$ cat config.mk
export PLATFORM = ihp-sg13g2
export DESIGN_NAME = alu_exec_unit
export DESIGN_NICKNAME = d
export VERILOG_FILES = /design/src/rtl/alu_pkg.sv /design/src/rtl/seq_mult_signed.sv /design/src/rtl/alu_exec_unit.sv
export SDC_FILE = /design/constraint.sdc
export NUM_CORES = 1
export LEC_CHECK = 0
export BUFFER_PORTS_ARGS = -buffer_cell sg13g2_buf_2
export CORE_ASPECT_RATIO = 1.1
export CORE_MARGIN = 20
export CORE_UTILIZATION = 45
export DETAILED_ROUTE_END_ITERATION = 16
export GPL_TIMING_DRIVEN = 0
export PLACE_DENSITY = 0.68
export SETUP_SLACK_MARGIN = 0.2
export SYNTH_ARGS = -nofsm -noshare
export SYNTH_HDL_FRONTEND = slang
export SYNTH_SLANG_ARGS = --single-unit
$ cat constraint.sdc
create_clock -name clk -period 4.7 [get_ports clk]
set_input_delay 0.47 -clock clk [delete_from_list [all_inputs] [get_ports clk]]
set_output_delay 0.47 -clock clk [all_outputs]
set_load 0.05 [all_outputs]
$ cat src/rtl/alu_pkg.sv
// Shared ALUOp encodings and multiplier sequencing states for the execute stage.
package alu_pkg;

    localparam logic [3:0] ALU_AND = 4'b0000;
    localparam logic [3:0] ALU_OR  = 4'b0001;
    localparam logic [3:0] ALU_ADD = 4'b0010;
    localparam logic [3:0] ALU_SRL = 4'b0011;
    localparam logic [3:0] ALU_SUB = 4'b0110;
    localparam logic [3:0] ALU_SLT = 4'b0111;
    localparam logic [3:0] ALU_MUL = 4'b1000;
    localparam logic [3:0] ALU_XOR = 4'b1001;
    localparam logic [3:0] ALU_NOR = 4'b1010;
    localparam logic [3:0] ALU_SLL = 4'b1100;
    localparam logic [3:0] ALU_SRA = 4'b1101;

    typedef enum logic [1:0] {
        IDLE = 2'd0,
        MUL  = 2'd1,
        FIN  = 2'd2
    } mult_state_t;

endpackage

$ cat src/rtl/seq_mult_signed.sv
// Sequential signed shift-add multiplier: magnitude product over WIDTH iterations,
// sign restored on the last one. product is valid while done is high.
module seq_mult_signed
    import alu_pkg::*;
#(
    parameter int WIDTH = 16
) (
    input  logic                 clk,
    input  logic                 rst,
    input  logic                 start,
    input  logic [WIDTH-1:0]     a,
    input  logic [WIDTH-1:0]     b,
    output logic                 busy,
    output logic                 done,
    output logic [2*WIDTH-1:0]   product
);

    localparam int CW = $clog2(WIDTH);
    localparam logic [CW-1:0] LAST_MUL_CNT = CW'(WIDTH - 2);

    mult_state_t          state_q;
    logic [CW-1:0]        cnt_q;
    logic                 neg_q;
    logic [2*WIDTH-1:0]   acc_q;
    logic [2*WIDTH-1:0]   mcand_q;
    logic [WIDTH-1:0]     mplier_q;

    logic [WIDTH-1:0]     a_abs;
    logic [WIDTH-1:0]     b_abs;
    logic [2*WIDTH-1:0]   acc_d;

    // The most negative operand maps to 2^(WIDTH-1), which fits as unsigned.
    assign a_abs = a[WIDTH-1] ? (~a + 1'b1) : a;
    assign b_abs = b[WIDTH-1] ? (~b + 1'b1) : b;

    assign acc_d   = acc_q + (mplier_q[0] ? mcand_q : '0);
    assign product = neg_q ? ('0 - acc_d) : acc_d;
    assign busy    = (state_q != IDLE);
    assign done    = (state_q == FIN);

    // MUL runs WIDTH-1 iterations; FIN performs the last one combinationally
    // so the parent can register the signed product on the FIN edge.
    always_ff @(posedge clk) begin
        if (rst) begin
            state_q  <= IDLE;
            cnt_q    <= '0;
            neg_q    <= 1'b0;
            acc_q    <= '0;
            mcand_q  <= '0;
            mplier_q <= '0;
        end else begin
            case (state_q)
                IDLE: begin
                    if (start) begin
                        state_q  <= MUL;
                        cnt_q    <= '0;
                        neg_q    <= a[WIDTH-1] ^ b[WIDTH-1];
                        acc_q    <= '0;
                        mcand_q  <= {{WIDTH{1'b0}}, a_abs};
                        mplier_q <= b_abs;
                    end
                end
                MUL: begin
                    acc_q    <= acc_d;
                    mcand_q  <= mcand_q << 1;
                    mplier_q <= mplier_q >> 1;
                    cnt_q    <= cnt_q + 1'b1;
                    if (cnt_q == LAST_MUL_CNT) begin
                        state_q <= FIN;
                    end
                end
                FIN: begin
                    state_q <= IDLE;
                end
                default: begin
                    state_q <= IDLE;
                end
            endcase
        end
    end

endmodule

$ cat src/rtl/alu_exec_unit.sv
// Execute-stage ALU: single-cycle ops through a combinational mux, signed mul through
// the sequential multiplier, with registered result/flags and HI/LO product registers.
module alu_exec_unit
    import alu_pkg::*;
#(
    parameter int WIDTH = 16,
    parameter int SHW   = $clog2(WIDTH)
) (
    input  logic             clk,
    input  logic             rst,
    input  logic             start,
    input  logic [3:0]       alu_op,
    input  logic [WIDTH-1:0] a,
    input  logic [WIDTH-1:0] b,
    output logic [WIDTH-1:0] result,
    output logic             zero,
    output logic             done,
    output logic             busy,
    output logic             err,
    output logic [WIDTH-1:0] hi,
    output logic [WIDTH-1:0] lo
);

    logic [WIDTH-1:0]     result_q;
    logic                 zero_q;
    logic                 done_q;
    logic                 err_q;
    logic [WIDTH-1:0]     hi_q;
    logic [WIDTH-1:0]     lo_q;

    logic [WIDTH-1:0]     alu_res_d;
    logic                 op_err_d;
    logic                 is_mul_d;
    logic [SHW-1:0]       shamt;
    logic                 accept;
    logic                 mult_busy;
    logic                 mult_done;
    logic [2*WIDTH-1:0]   mult_product;

    assign shamt  = b[SHW-1:0];
    assign accept = start & ~mult_busy;

    // Unknown codes (including X/Z in simulation) fall to default: result 0, err set.
    always_comb begin
        alu_res_d = '0;
        op_err_d  = 1'b0;
        is_mul_d  = 1'b0;
        case (alu_op)
            ALU_ADD: alu_res_d = a + b;
            ALU_SUB: alu_res_d = a - b;
            ALU_AND: alu_res_d = a & b;
            ALU_OR:  alu_res_d = a | b;
            ALU_XOR: alu_res_d = a ^ b;
            ALU_NOR: alu_res_d = ~(a | b);
            ALU_SLT: alu_res_d = {{(WIDTH-1){1'b0}}, ($signed(a) < $signed(b))};
            ALU_MUL: is_mul_d  = 1'b1;
            ALU_SLL: alu_res_d = a << shamt;
            ALU_SRL: alu_res_d = a >> shamt;
            ALU_SRA: alu_res_d = $signed(a) >>> shamt;
            default: op_err_d  = 1'b1;
        endcase
    end

    seq_mult_signed #(.WIDTH(WIDTH)) u_mult (
        .clk     (clk),
        .rst     (rst),
        .start   (accept & is_mul_d),
        .a       (a),
        .b       (b),
        .busy    (mult_busy),
        .done    (mult_done),
        .product (mult_product)
    );

    always_ff @(posedge clk) begin
        if (rst) begin
            result_q <= '0;
            zero_q   <= 1'b0;
            done_q   <= 1'b0;
            err_q    <= 1'b0;
            hi_q     <= '0;
            lo_q     <= '0;
        end else begin
            done_q <= 1'b0;
            if (mult_done) begin
                hi_q     <= mult_product[2*WIDTH-1:WIDTH];
                lo_q     <= mult_product[WIDTH-1:0];
                result_q <= mult_product[WIDTH-1:0];
                zero_q   <= (mult_product[WIDTH-1:0] == '0);
                err_q    <= 1'b0;
                done_q   <= 1'b1;
            end else if (accept && !is_mul_d) begin
                result_q <= alu_res_d;
                zero_q   <= (alu_res_d == '0);
                err_q    <= op_err_d;
                done_q   <= 1'b1;
            end
        end
    end

    assign result = result_q;
    assign zero   = zero_q;
    assign done   = done_q;
    assign err    = err_q;
    assign hi     = hi_q;
    assign lo     = lo_q;
    assign busy   = mult_busy;

endmodule
==> results of run 1 <==
power groups by stage:
stage	clock, mW	sequential [mW]	combinational, mW
floorplan	0	1.65	0.281
global placement	0	1.63	0.412
detailed placement	0	1.63	0.443
CTS	1.48	1.62	0.445
global route	1.53	1.62	0.494
finish	1.47	1.62	0.457
sequential cells by signal, summed over array words and instances, names as in the netlist, 2 cells and up:
signal	flops
u_mult.mplier_q	16
result	16
u_mult.acc_q	32
lo	16
u_mult.state_q	2
u_mult.mcand_q	32
u_mult.cnt_q	4
hi	16
critical path: cells and delay by family, from the launching register on:
| family | cells | cell delay, ns |
|---|---|---|
| AO/OA/AOI/OAI | 5 | 0.74 |
| XOR/XNOR | 1 | 0.21 |
| multiplexers | 1 | 0.15 |
| flip-flops | 1 | 0.18 |
| buffers and inverters | 11 | 1.56 |
| AND/OR/NAND/NOR | 7 | 1.27 |
cell type report:
type	count	area [sq um]
fillers	3514	26800
inverters	97	528
flip-flops and latches	138	6760
clock inverters	10	54.4
tie cells	138	1000
repair buffers	224	1760
multi-input cells	1691	16800
clock buffers	49	1500
plain buffers	285	2280
cell usage after synthesis (4+ instances only):
library cell	count
sg13g2_buf_1	263
sg13g2_nor2_1	242
sg13g2_nand2_1	231
sg13g2_o21ai_1	205
sg13g2_a21oi_1	192
sg13g2_dfrbpq_1	138
sg13g2_a22oi_1	117
sg13g2_inv_1	97
sg13g2_xnor2_1	84
sg13g2_nor3_1	77
sg13g2_nand3_1	66
sg13g2_and2_1	59
sg13g2_a221oi_1	49
sg13g2_xor2_1	48
sg13g2_mux2_1	47
sg13g2_nand2b_1	45
sg13g2_nand4_1	41
sg13g2_a21o_1	40
sg13g2_nor2b_1	35
sg13g2_or2_1	34
sg13g2_nor4_1	21
sg13g2_nand3b_1	16
sg13g2_and3_1	13
sg13g2_buf_4	10
sg13g2_or4_1	9
sg13g2_buf_8	8
sg13g2_and4_1	6
sg13g2_or3_1	6
sg13g2_mux4_1	5
sg13g2_buf_2	4
metrics by stage:
step | setup WS [ns] | hold WS, ns | power, mW
final | 0.472 | 0.288 | 3.55
after detailed placement | 0.00730 | 0.287 | 2.08
after global routing | 0.240 | 0.308 | 3.64
after floorplan | 1.83 | 0.273 | 1.93
after global placement | 1.16 | 0.282 | 2.04
after CTS | 0.221 | 0.293 | 3.54
placed cells by master, fill, tap and decap left out, types with 69 or more instances in the layout:
| master | count |
|---|---|
| sg13g2_a21oi_1 | 192 |
| sg13g2_a22oi_1 | 117 |
| sg13g2_buf_1 | 421 |
| sg13g2_buf_2 | 69 |
| sg13g2_dfrbpq_1 | 138 |
| sg13g2_inv_1 | 107 |
| sg13g2_nand2_1 | 231 |
| sg13g2_nor2_1 | 242 |
| sg13g2_nor3_1 | 76 |
| sg13g2_o21ai_1 | 205 |
| sg13g2_tiehi | 138 |
| sg13g2_xnor2_1 | 84 |
cell families after synthesis:
group | after synthesis | synth area share (%)
compound gates | 604 | 23.2
xor+xnor | 132 | 7.28
buf+inv | 382 | 10.7
flops | 138 | 25.7
mux | 52 | 3.96
other cells | 1 | 0.0276
simple gates | 903 | 29.2
worst min-delay path by stage:
stage / cells past startpoint / slack [ns] / endpoint / startpoint
6_report: 2 / 0.29 / hi[9]$_SDFFE_PP0P_ / hi[9]$_SDFFE_PP0P_
5_1_grt: 2 / 0.31 / u_mult.mplier_q[3]$_SDFFE_PP0P_ / u_mult.mplier_q[3]$_SDFFE_PP0P_
3_5_place_dp: 2 / 0.29 / hi[9]$_SDFFE_PP0P_ / hi[9]$_SDFFE_PP0P_
3_3_place_gp: 2 / 0.28 / hi[10]$_SDFFE_PP0P_ / hi[10]$_SDFFE_PP0P_
2_1_floorplan: 2 / 0.27 / u_mult.cnt_q[0]$_SDFFE_PP0P_ / u_mult.cnt_q[0]$_SDFFE_PP0P_
4_1_cts: 2 / 0.29 / hi[9]$_SDFFE_PP0P_ / hi[9]$_SDFFE_PP0P_
repair_timing:
| action | in CTS | in global routing |
|---|---|---|
| pin swaps | 0 | 4 |
| cloned | 0 | 0 |
| gates resized for setup | 2 | 4 |
| endpoints found under the hold margin | 0 | 0 |
| setup endpoints to repair | 5 | 8 |
| setup buffers | 0 | 5 |
metal layers:
metal   GRT usage (%)  vias to the layer above  wire [microns]
Metal5              0                        -              96
Metal4           2.78                       22           11300
Metal3           17.3                     1241           30500
Metal2           34.8                     8171           39000
Metal1              -                     8390               -
==> impl_summary.txt, run 1 <==
----------------------------------------------------
[Cells and area]
  Cell area after layout ... 30600 sq um
  Share of layout cells above drive strength 1 ... 5.36%
  Final layout net count ... around 2700
  Diode insertion count for antenna repair ... 0
  Fraction of the core area covered by cells at the end of the flow ... between 50% and 60%
  Final std cells w/o fill ... about 2600
  Growth of design area from synthesis to finish ... 16.4%

[Route]
  1st-pass router iterations ... 5
  Routed Wire Length ... 80900 microns
  Starting DRC count in detailed routing ... about 1600
  DRC errors left ... 0
  Via/cell ratio ... 6.77
  Routed Antenna Nets ... 0
  Total via count in the routed design ... around 18000
  Per-cell routed wire length ... 30.7 microns

[Synth]
  Combined area of all synthesized cells ... around 26000 sq um
  Most instantiated flip-flop cell in the synthesis netlist ... sg13g2_dfrbpq_1
  Register bit total from synthesis ... ~140
  Synth Area per Inst ... around 12 sq um
  Part of the Yosys area used for sequential elements ... between 20 and 30%
  Number of instances in the synthesized netlist ... roughly 2200
  Fraction of synthesized cell area taken by the top area cell type ... between 20 and 30%
  Total of warnings raised by yosys ... 1
  Distinct cell type count after synthesis ... 33
  Largest area contributor in the synthesized netlist ... sg13g2_dfrbpq_1
  Cell types occupying the most area after synthesis ... sg13g2_dfrbpq_1, sg13g2_buf_1, sg13g2_o21ai_1, sg13g2_nor2_1, sg13g2_a21oi_1

[Job]
  Total of max-cap violations ... 0

[Worst setup path]
  Reg-to-Reg End ... hi[15]$_SDFFE_PP0P_
  Setup slack, reg-to-reg ... roughly 0.47 ns
  Data arrival at the endpoint of the critical path ... about 4.5 ns
  Worst setup path end ... hi[15]$_SDFFE_PP0P_
  Startpoint types ... flop
  R2r startpoint ... u_mult.mplier_q[0]$_SDFFE_PP0P_
  CP Class ... flop to flop
  Required @ worst endpoint ... about 5.0 ns
  Top cell by count, worst path ... sg13g2_buf_2
  Depth of the worst register-to-register path ... 25
  Critical Path End Type ... flop
  Standard cell with the maximum stage delay on the critical path ... sg13g2_nand4_1
  Source of the critical timing path ... u_mult.mplier_q[0]$_SDFFE_PP0P_
  Critical path peak fanout ... 8
  Delay of the slowest cell on the worst path ... about 0.23 ns

[Floorplanning]
  Starting Density ... 45.8%
  Floorplan die width ... 271 microns
  Number of top-level pins ... 91
  Vertical die dimension ... roughly 290 microns
  Tap Count ... 0
  Standard-cell rows ... 66
  Area of the die ... 79500 sq um
  Core Footprint ... 57500 sq um

[Timing]
  Crit share post-route ... between 80% and 90%
  Tmin final ... 4.23 ns
  Setup repair after global routing missed its margin ... no
  Final Hold Fails ... 0
  Slew of the pin with the lowest slew margin ... about 0.46 ns
  Max-fanout violation count ... 1
  Number of setup violations in the final report ... 0
  Slew margin rel. ... roughly four fifths
  Final Skew ... around 0.012 ns
  Total Negative Setup Slacks ... 0 ns
  Final Max Slew Viols ... 0
  Peak Freq ... 236 MHz

[Outcome]
  Status ... finished with violations
  Failing checks ... fanout limit

[Clock tree]
  Root Buffer Master ... sg13g2_buf_8
  Clock transition time at the flip-flop clock pins of the worst setup and hold paths ... 0.03 ns
  Inserted Clock Buffers ... slightly below 50
  Worst-case clock buffer depth ... 3
  H-tree lvl count ... 5
  Number of sinks on the clock net ... 138
  TritonCTS clock tree ... done
  Worst-skew pair later-pin latency ... 0.38 ns
  Hold_buf cts ... 0

[Global route]
  All-Layer GR Usage ... approximately an eighth
  First-pass GRT wire length ... ~120000 microns
  Via count of the first global-routing pass ... around 16000
  Pin count of the biggest net entering global routing ... 17
  Aggregate global routing overflow ... 0
  Initial antenna violation count ... 1

[Pwr]
  Power per standard cell area ... 116 nW/um^2
  Internal power consumption ... 2.78 mW
  Reported net switching power ... between 700 and 800 uW
  Leakage ... around 1800 nW
  Sequential cell fraction of total power ... 45.7%
  IR drop worst, VDD ... 3390 uV
  Portion of total power attributed to combinational logic ... ~13%
  Fraction of power consumed by the clock network ... 41.5%
  Sw Ratio ... around 22%

[Place]
  Placed cell areas ... ~29000 sq um
  Placed Cells ... around 2600
  PortBufs ... 60
  HPWL after detailed placement ... 67200 microns
  Routability cong. ... approximately 0.56

[Worst hold path]
  Hold Crit Class ... flop to flop

----------------------------------------------------
Power figures use the tool's default switching activity.
==> inputs of run 2 (changes only) <==
- PLACE_DENSITY: 0.68 -> not set
- REMOVE_ABC_BUFFERS: not set -> 1
==> run 2 against run 1 <==
Against the previous run: the flow still finishes with violations (fanout limit); setup slack got worse by 0.011 ns; wire length decreased by 12%; maximum frequency decreased by 0.25%; count of clock-buffer cells in the layout unchanged; cell area decreased by 4.5%; highest routed layer unchanged.
==> impl_summary.txt, run 2 (synthesized netlist as in run 1, its figures left out) <==
----------------------------------------------------
[Job]
  Total of max-cap violations ... 0

[Worst setup path]
  Data arrival at the endpoint of the critical path ... about 4.5 ns
  Delay of the slowest cell on the worst path ... ~0.26 ns
  Startpoint types ... flop
  Critical path peak fanout ... 8
  Required @ worst endpoint ... just under 5 ns
  Critical path cell sequence ... buf_1, buf_2, buf_1, inv_2, buf_1, nor4_1, a221oi_1, or4_1, buf_1, a22oi_1, xnor2_1, nor4_2, nand4_1, buf_2, nor4_2, buf_2, nand4_1, buf_4, o21ai_1, nand4_1, o21ai_1, nand3_1, mux2_1, nand2b_1
  Top cell by count, worst path ... sg13g2_buf_1
  Critical Path End Type ... flop
  CP Class ... flop to flop
  Standard cell with the maximum stage delay on the critical path ... sg13g2_or4_1

[Timing]
  Number of setup violations in the final report ... 0
  Peak Freq ... around 240 MHz
  Minimum setup slack in the final design ... between 0.4 and 0.5 ns
  Final Hold Fails ... 0
  Max-fanout violation count ... 1
  Crit share post-route ... approximately nine tenths
  Slew margin rel. ... between 70 and 80%
  Final Max Slew Viols ... 0
  Tmin final ... between 4 and 5 ns
  Setup repair after global routing missed its margin ... no
  Slew of the pin with the lowest slew margin ... approximately 0.69 ns
  Final Skew ... ~0.015 ns

[Cells and area]
  Final layout net count ... 2494
  Final std cells w/o fill ... between 2000 and 2500
  Diode insertion count for antenna repair ... 0
  Leading cell type in the layout, fill and taps excluded ... sg13g2_buf_1
  Most frequent cells in the layout ... sg13g2_buf_1, sg13g2_nor2_1, sg13g2_nand2_1
  Growth of design area from synthesis to finish ... 11.1%
  Share of layout cells above drive strength 1 ... between 6 and 7%
  Largest registers ... u_mult.acc_q: 32 flops, u_mult.mcand_q: 32 flops
  Fraction of the core area covered by cells at the end of the flow ... between 50% and 60%

[Clock tree]
  Root Buffer Master ... sg13g2_buf_8
  H-tree lvl count ... 5
  Worst-skew pair later-pin latency ... 0.38 ns
  Inserted Clock Buffers ... ~50
  Hold_buf cts ... 0
  Number of sinks on the clock net ... approximately 140
  Clock transition time at the flip-flop clock pins of the worst setup and hold paths ... ~0.03 ns
  TritonCTS clock tree ... done
  Worst-case clock buffer depth ... 3

[Place]
  Placed Cells ... around 2400
  HPWL after detailed placement ... 57700 microns
  PortBufs ... 90
  Routability cong. ... approximately 0.53
  Post-Place Setup Slack ... 0.0909 ns

[Route]
  Metal4 routed wirelength ... roughly 6800 microns
  Metal3 WL ... around 29000 microns
  DRC errors left ... 0
  Per-cell routed wire length ... ~29 microns
  Routed Antenna Nets ... 0
  Routed Wire Length ... between 70000 and 80000 microns
  1st-pass router iterations ... 5
  Via/cell ratio ... 6.76
  Metal2 wire length ... between 30000 and 40000 microns
  Total via count in the routed design ... approximately 17000
  Starting DRC count in detailed routing ... about 1400

[Floorplanning]
  Number of top-level pins ... 91
  Core Footprint ... around 57000 sq um
  Floorplan die width ... ~270 microns
  Starting Density ... around 46%
  Standard-cell rows ... between 60 and 70
  Area of the die ... between 70000 and 80000 sq um
  Vertical die dimension ... ~290 microns
  Tap Count ... 0

[Pwr]
  Leakage ... 1870 nW
  Power per standard cell area ... ~120 nW/um^2
  IR drop worst, VDD ... 2340 uV

[Global route]
  Aggregate global routing overflow ... 0
  Initial antenna violation count ... 0
  Via count of the first global-routing pass ... roughly 15000
  Pin count of the biggest net entering global routing ... 17
  First-pass GRT wire length ... between 100000 and 150000 microns
  All-Layer GR Usage ... approximately 12%

[Outcome]
  Failing checks ... fanout limit
  Status ... finished with violations

[Worst hold path]
  Hold Crit Class ... flop to flop

----------------------------------------------------
## run 2: cell types whose count changed in the layout (fill, tap and decap cells not counted), sizes merged
cell	delta
buf	-169
## run 2: critical path, delay by kind of cell (launching register included)
kind | cells | cell delay, ns
AND/OR/NAND/NOR | 9 | 1.51
AO/OA/AOI/OAI | 4 | 0.71
flip-flops | 1 | 0.19
multiplexers | 1 | 0.15
XOR/XNOR | 1 | 0.17
buffers and inverters | 9 | 1.41
## run 2: worst paths after layout
check | from | slack [ns] | end | cells after the start
worst min register to register | hi[3]$_SDFFE_PP0P_ | 0.29 | hi[3]$_SDFFE_PP0P_ | 2
worst max-delay path | u_mult.mplier_q[0]$_SDFFE_PP0P_ | 0.46 | hi[15]$_SDFFE_PP0P_ | 24
worst max register to register | u_mult.mplier_q[0]$_SDFFE_PP0P_ | 0.46 | hi[15]$_SDFFE_PP0P_ | 24
worst min-delay path | hi[3]$_SDFFE_PP0P_ | 0.29 | hi[3]$_SDFFE_PP0P_ | 2
## run 2: through the flow
step / hold slack (ns) / power [mW] / area, sq um / setup TNS (ns)
after floorplan: 0.266 / 1.87 / 25000 / 0
after global placement: 0.283 / 2.01 / 25900 / -22.16
after detailed placement: 0.288 / 2.05 / 27600 / 0
after CTS: 0.295 / 3.51 / 29200 / 0
after global routing: 0.313 / 3.62 / 29300 / 0
final: 0.289 / 3.52 / 29300 / 0
## run 2: what timing repair did
item	CTS	global route
setup buffers	2	5
pin swaps	2	4
endpoints found under the setup margin	3	6
resized for setup	0	3
## run 2: cell type report
type,instances,area (sq um)
Clock inverter,10,54.4
Inverter,97,530
Tie cell,138,1000
Fill cell,3556,28200
Clock buffer,49,1500
Multi-Input combinational cell,1691,16800
Sequential cell,138,6760
Timing Repair Buffer,340,2640
## run 2: where the power goes
group | internal (mW) | total [mW] | switching [mW]
clock network | 1.02 | 1.47 | 0.455
logic | 0.148 | 0.427 | 0.279
registers | 1.61 | 1.62 | 0.00751
total | 2.77 | 3.52 | 0.741
## run 2: metal layers
| metal | global-route usage (%) | up-vias | part of all wire [%] |
|---|---|---|---|
| Metal3 | 16.8 | 894 | 41 |
| Metal4 | 0.847 | 19 | 9.5 |
| Metal2 | 30.2 | 7692 | 49 |
| Metal1 | - | 8042 | - |
| Metal5 | 0 | - | 0.22 |
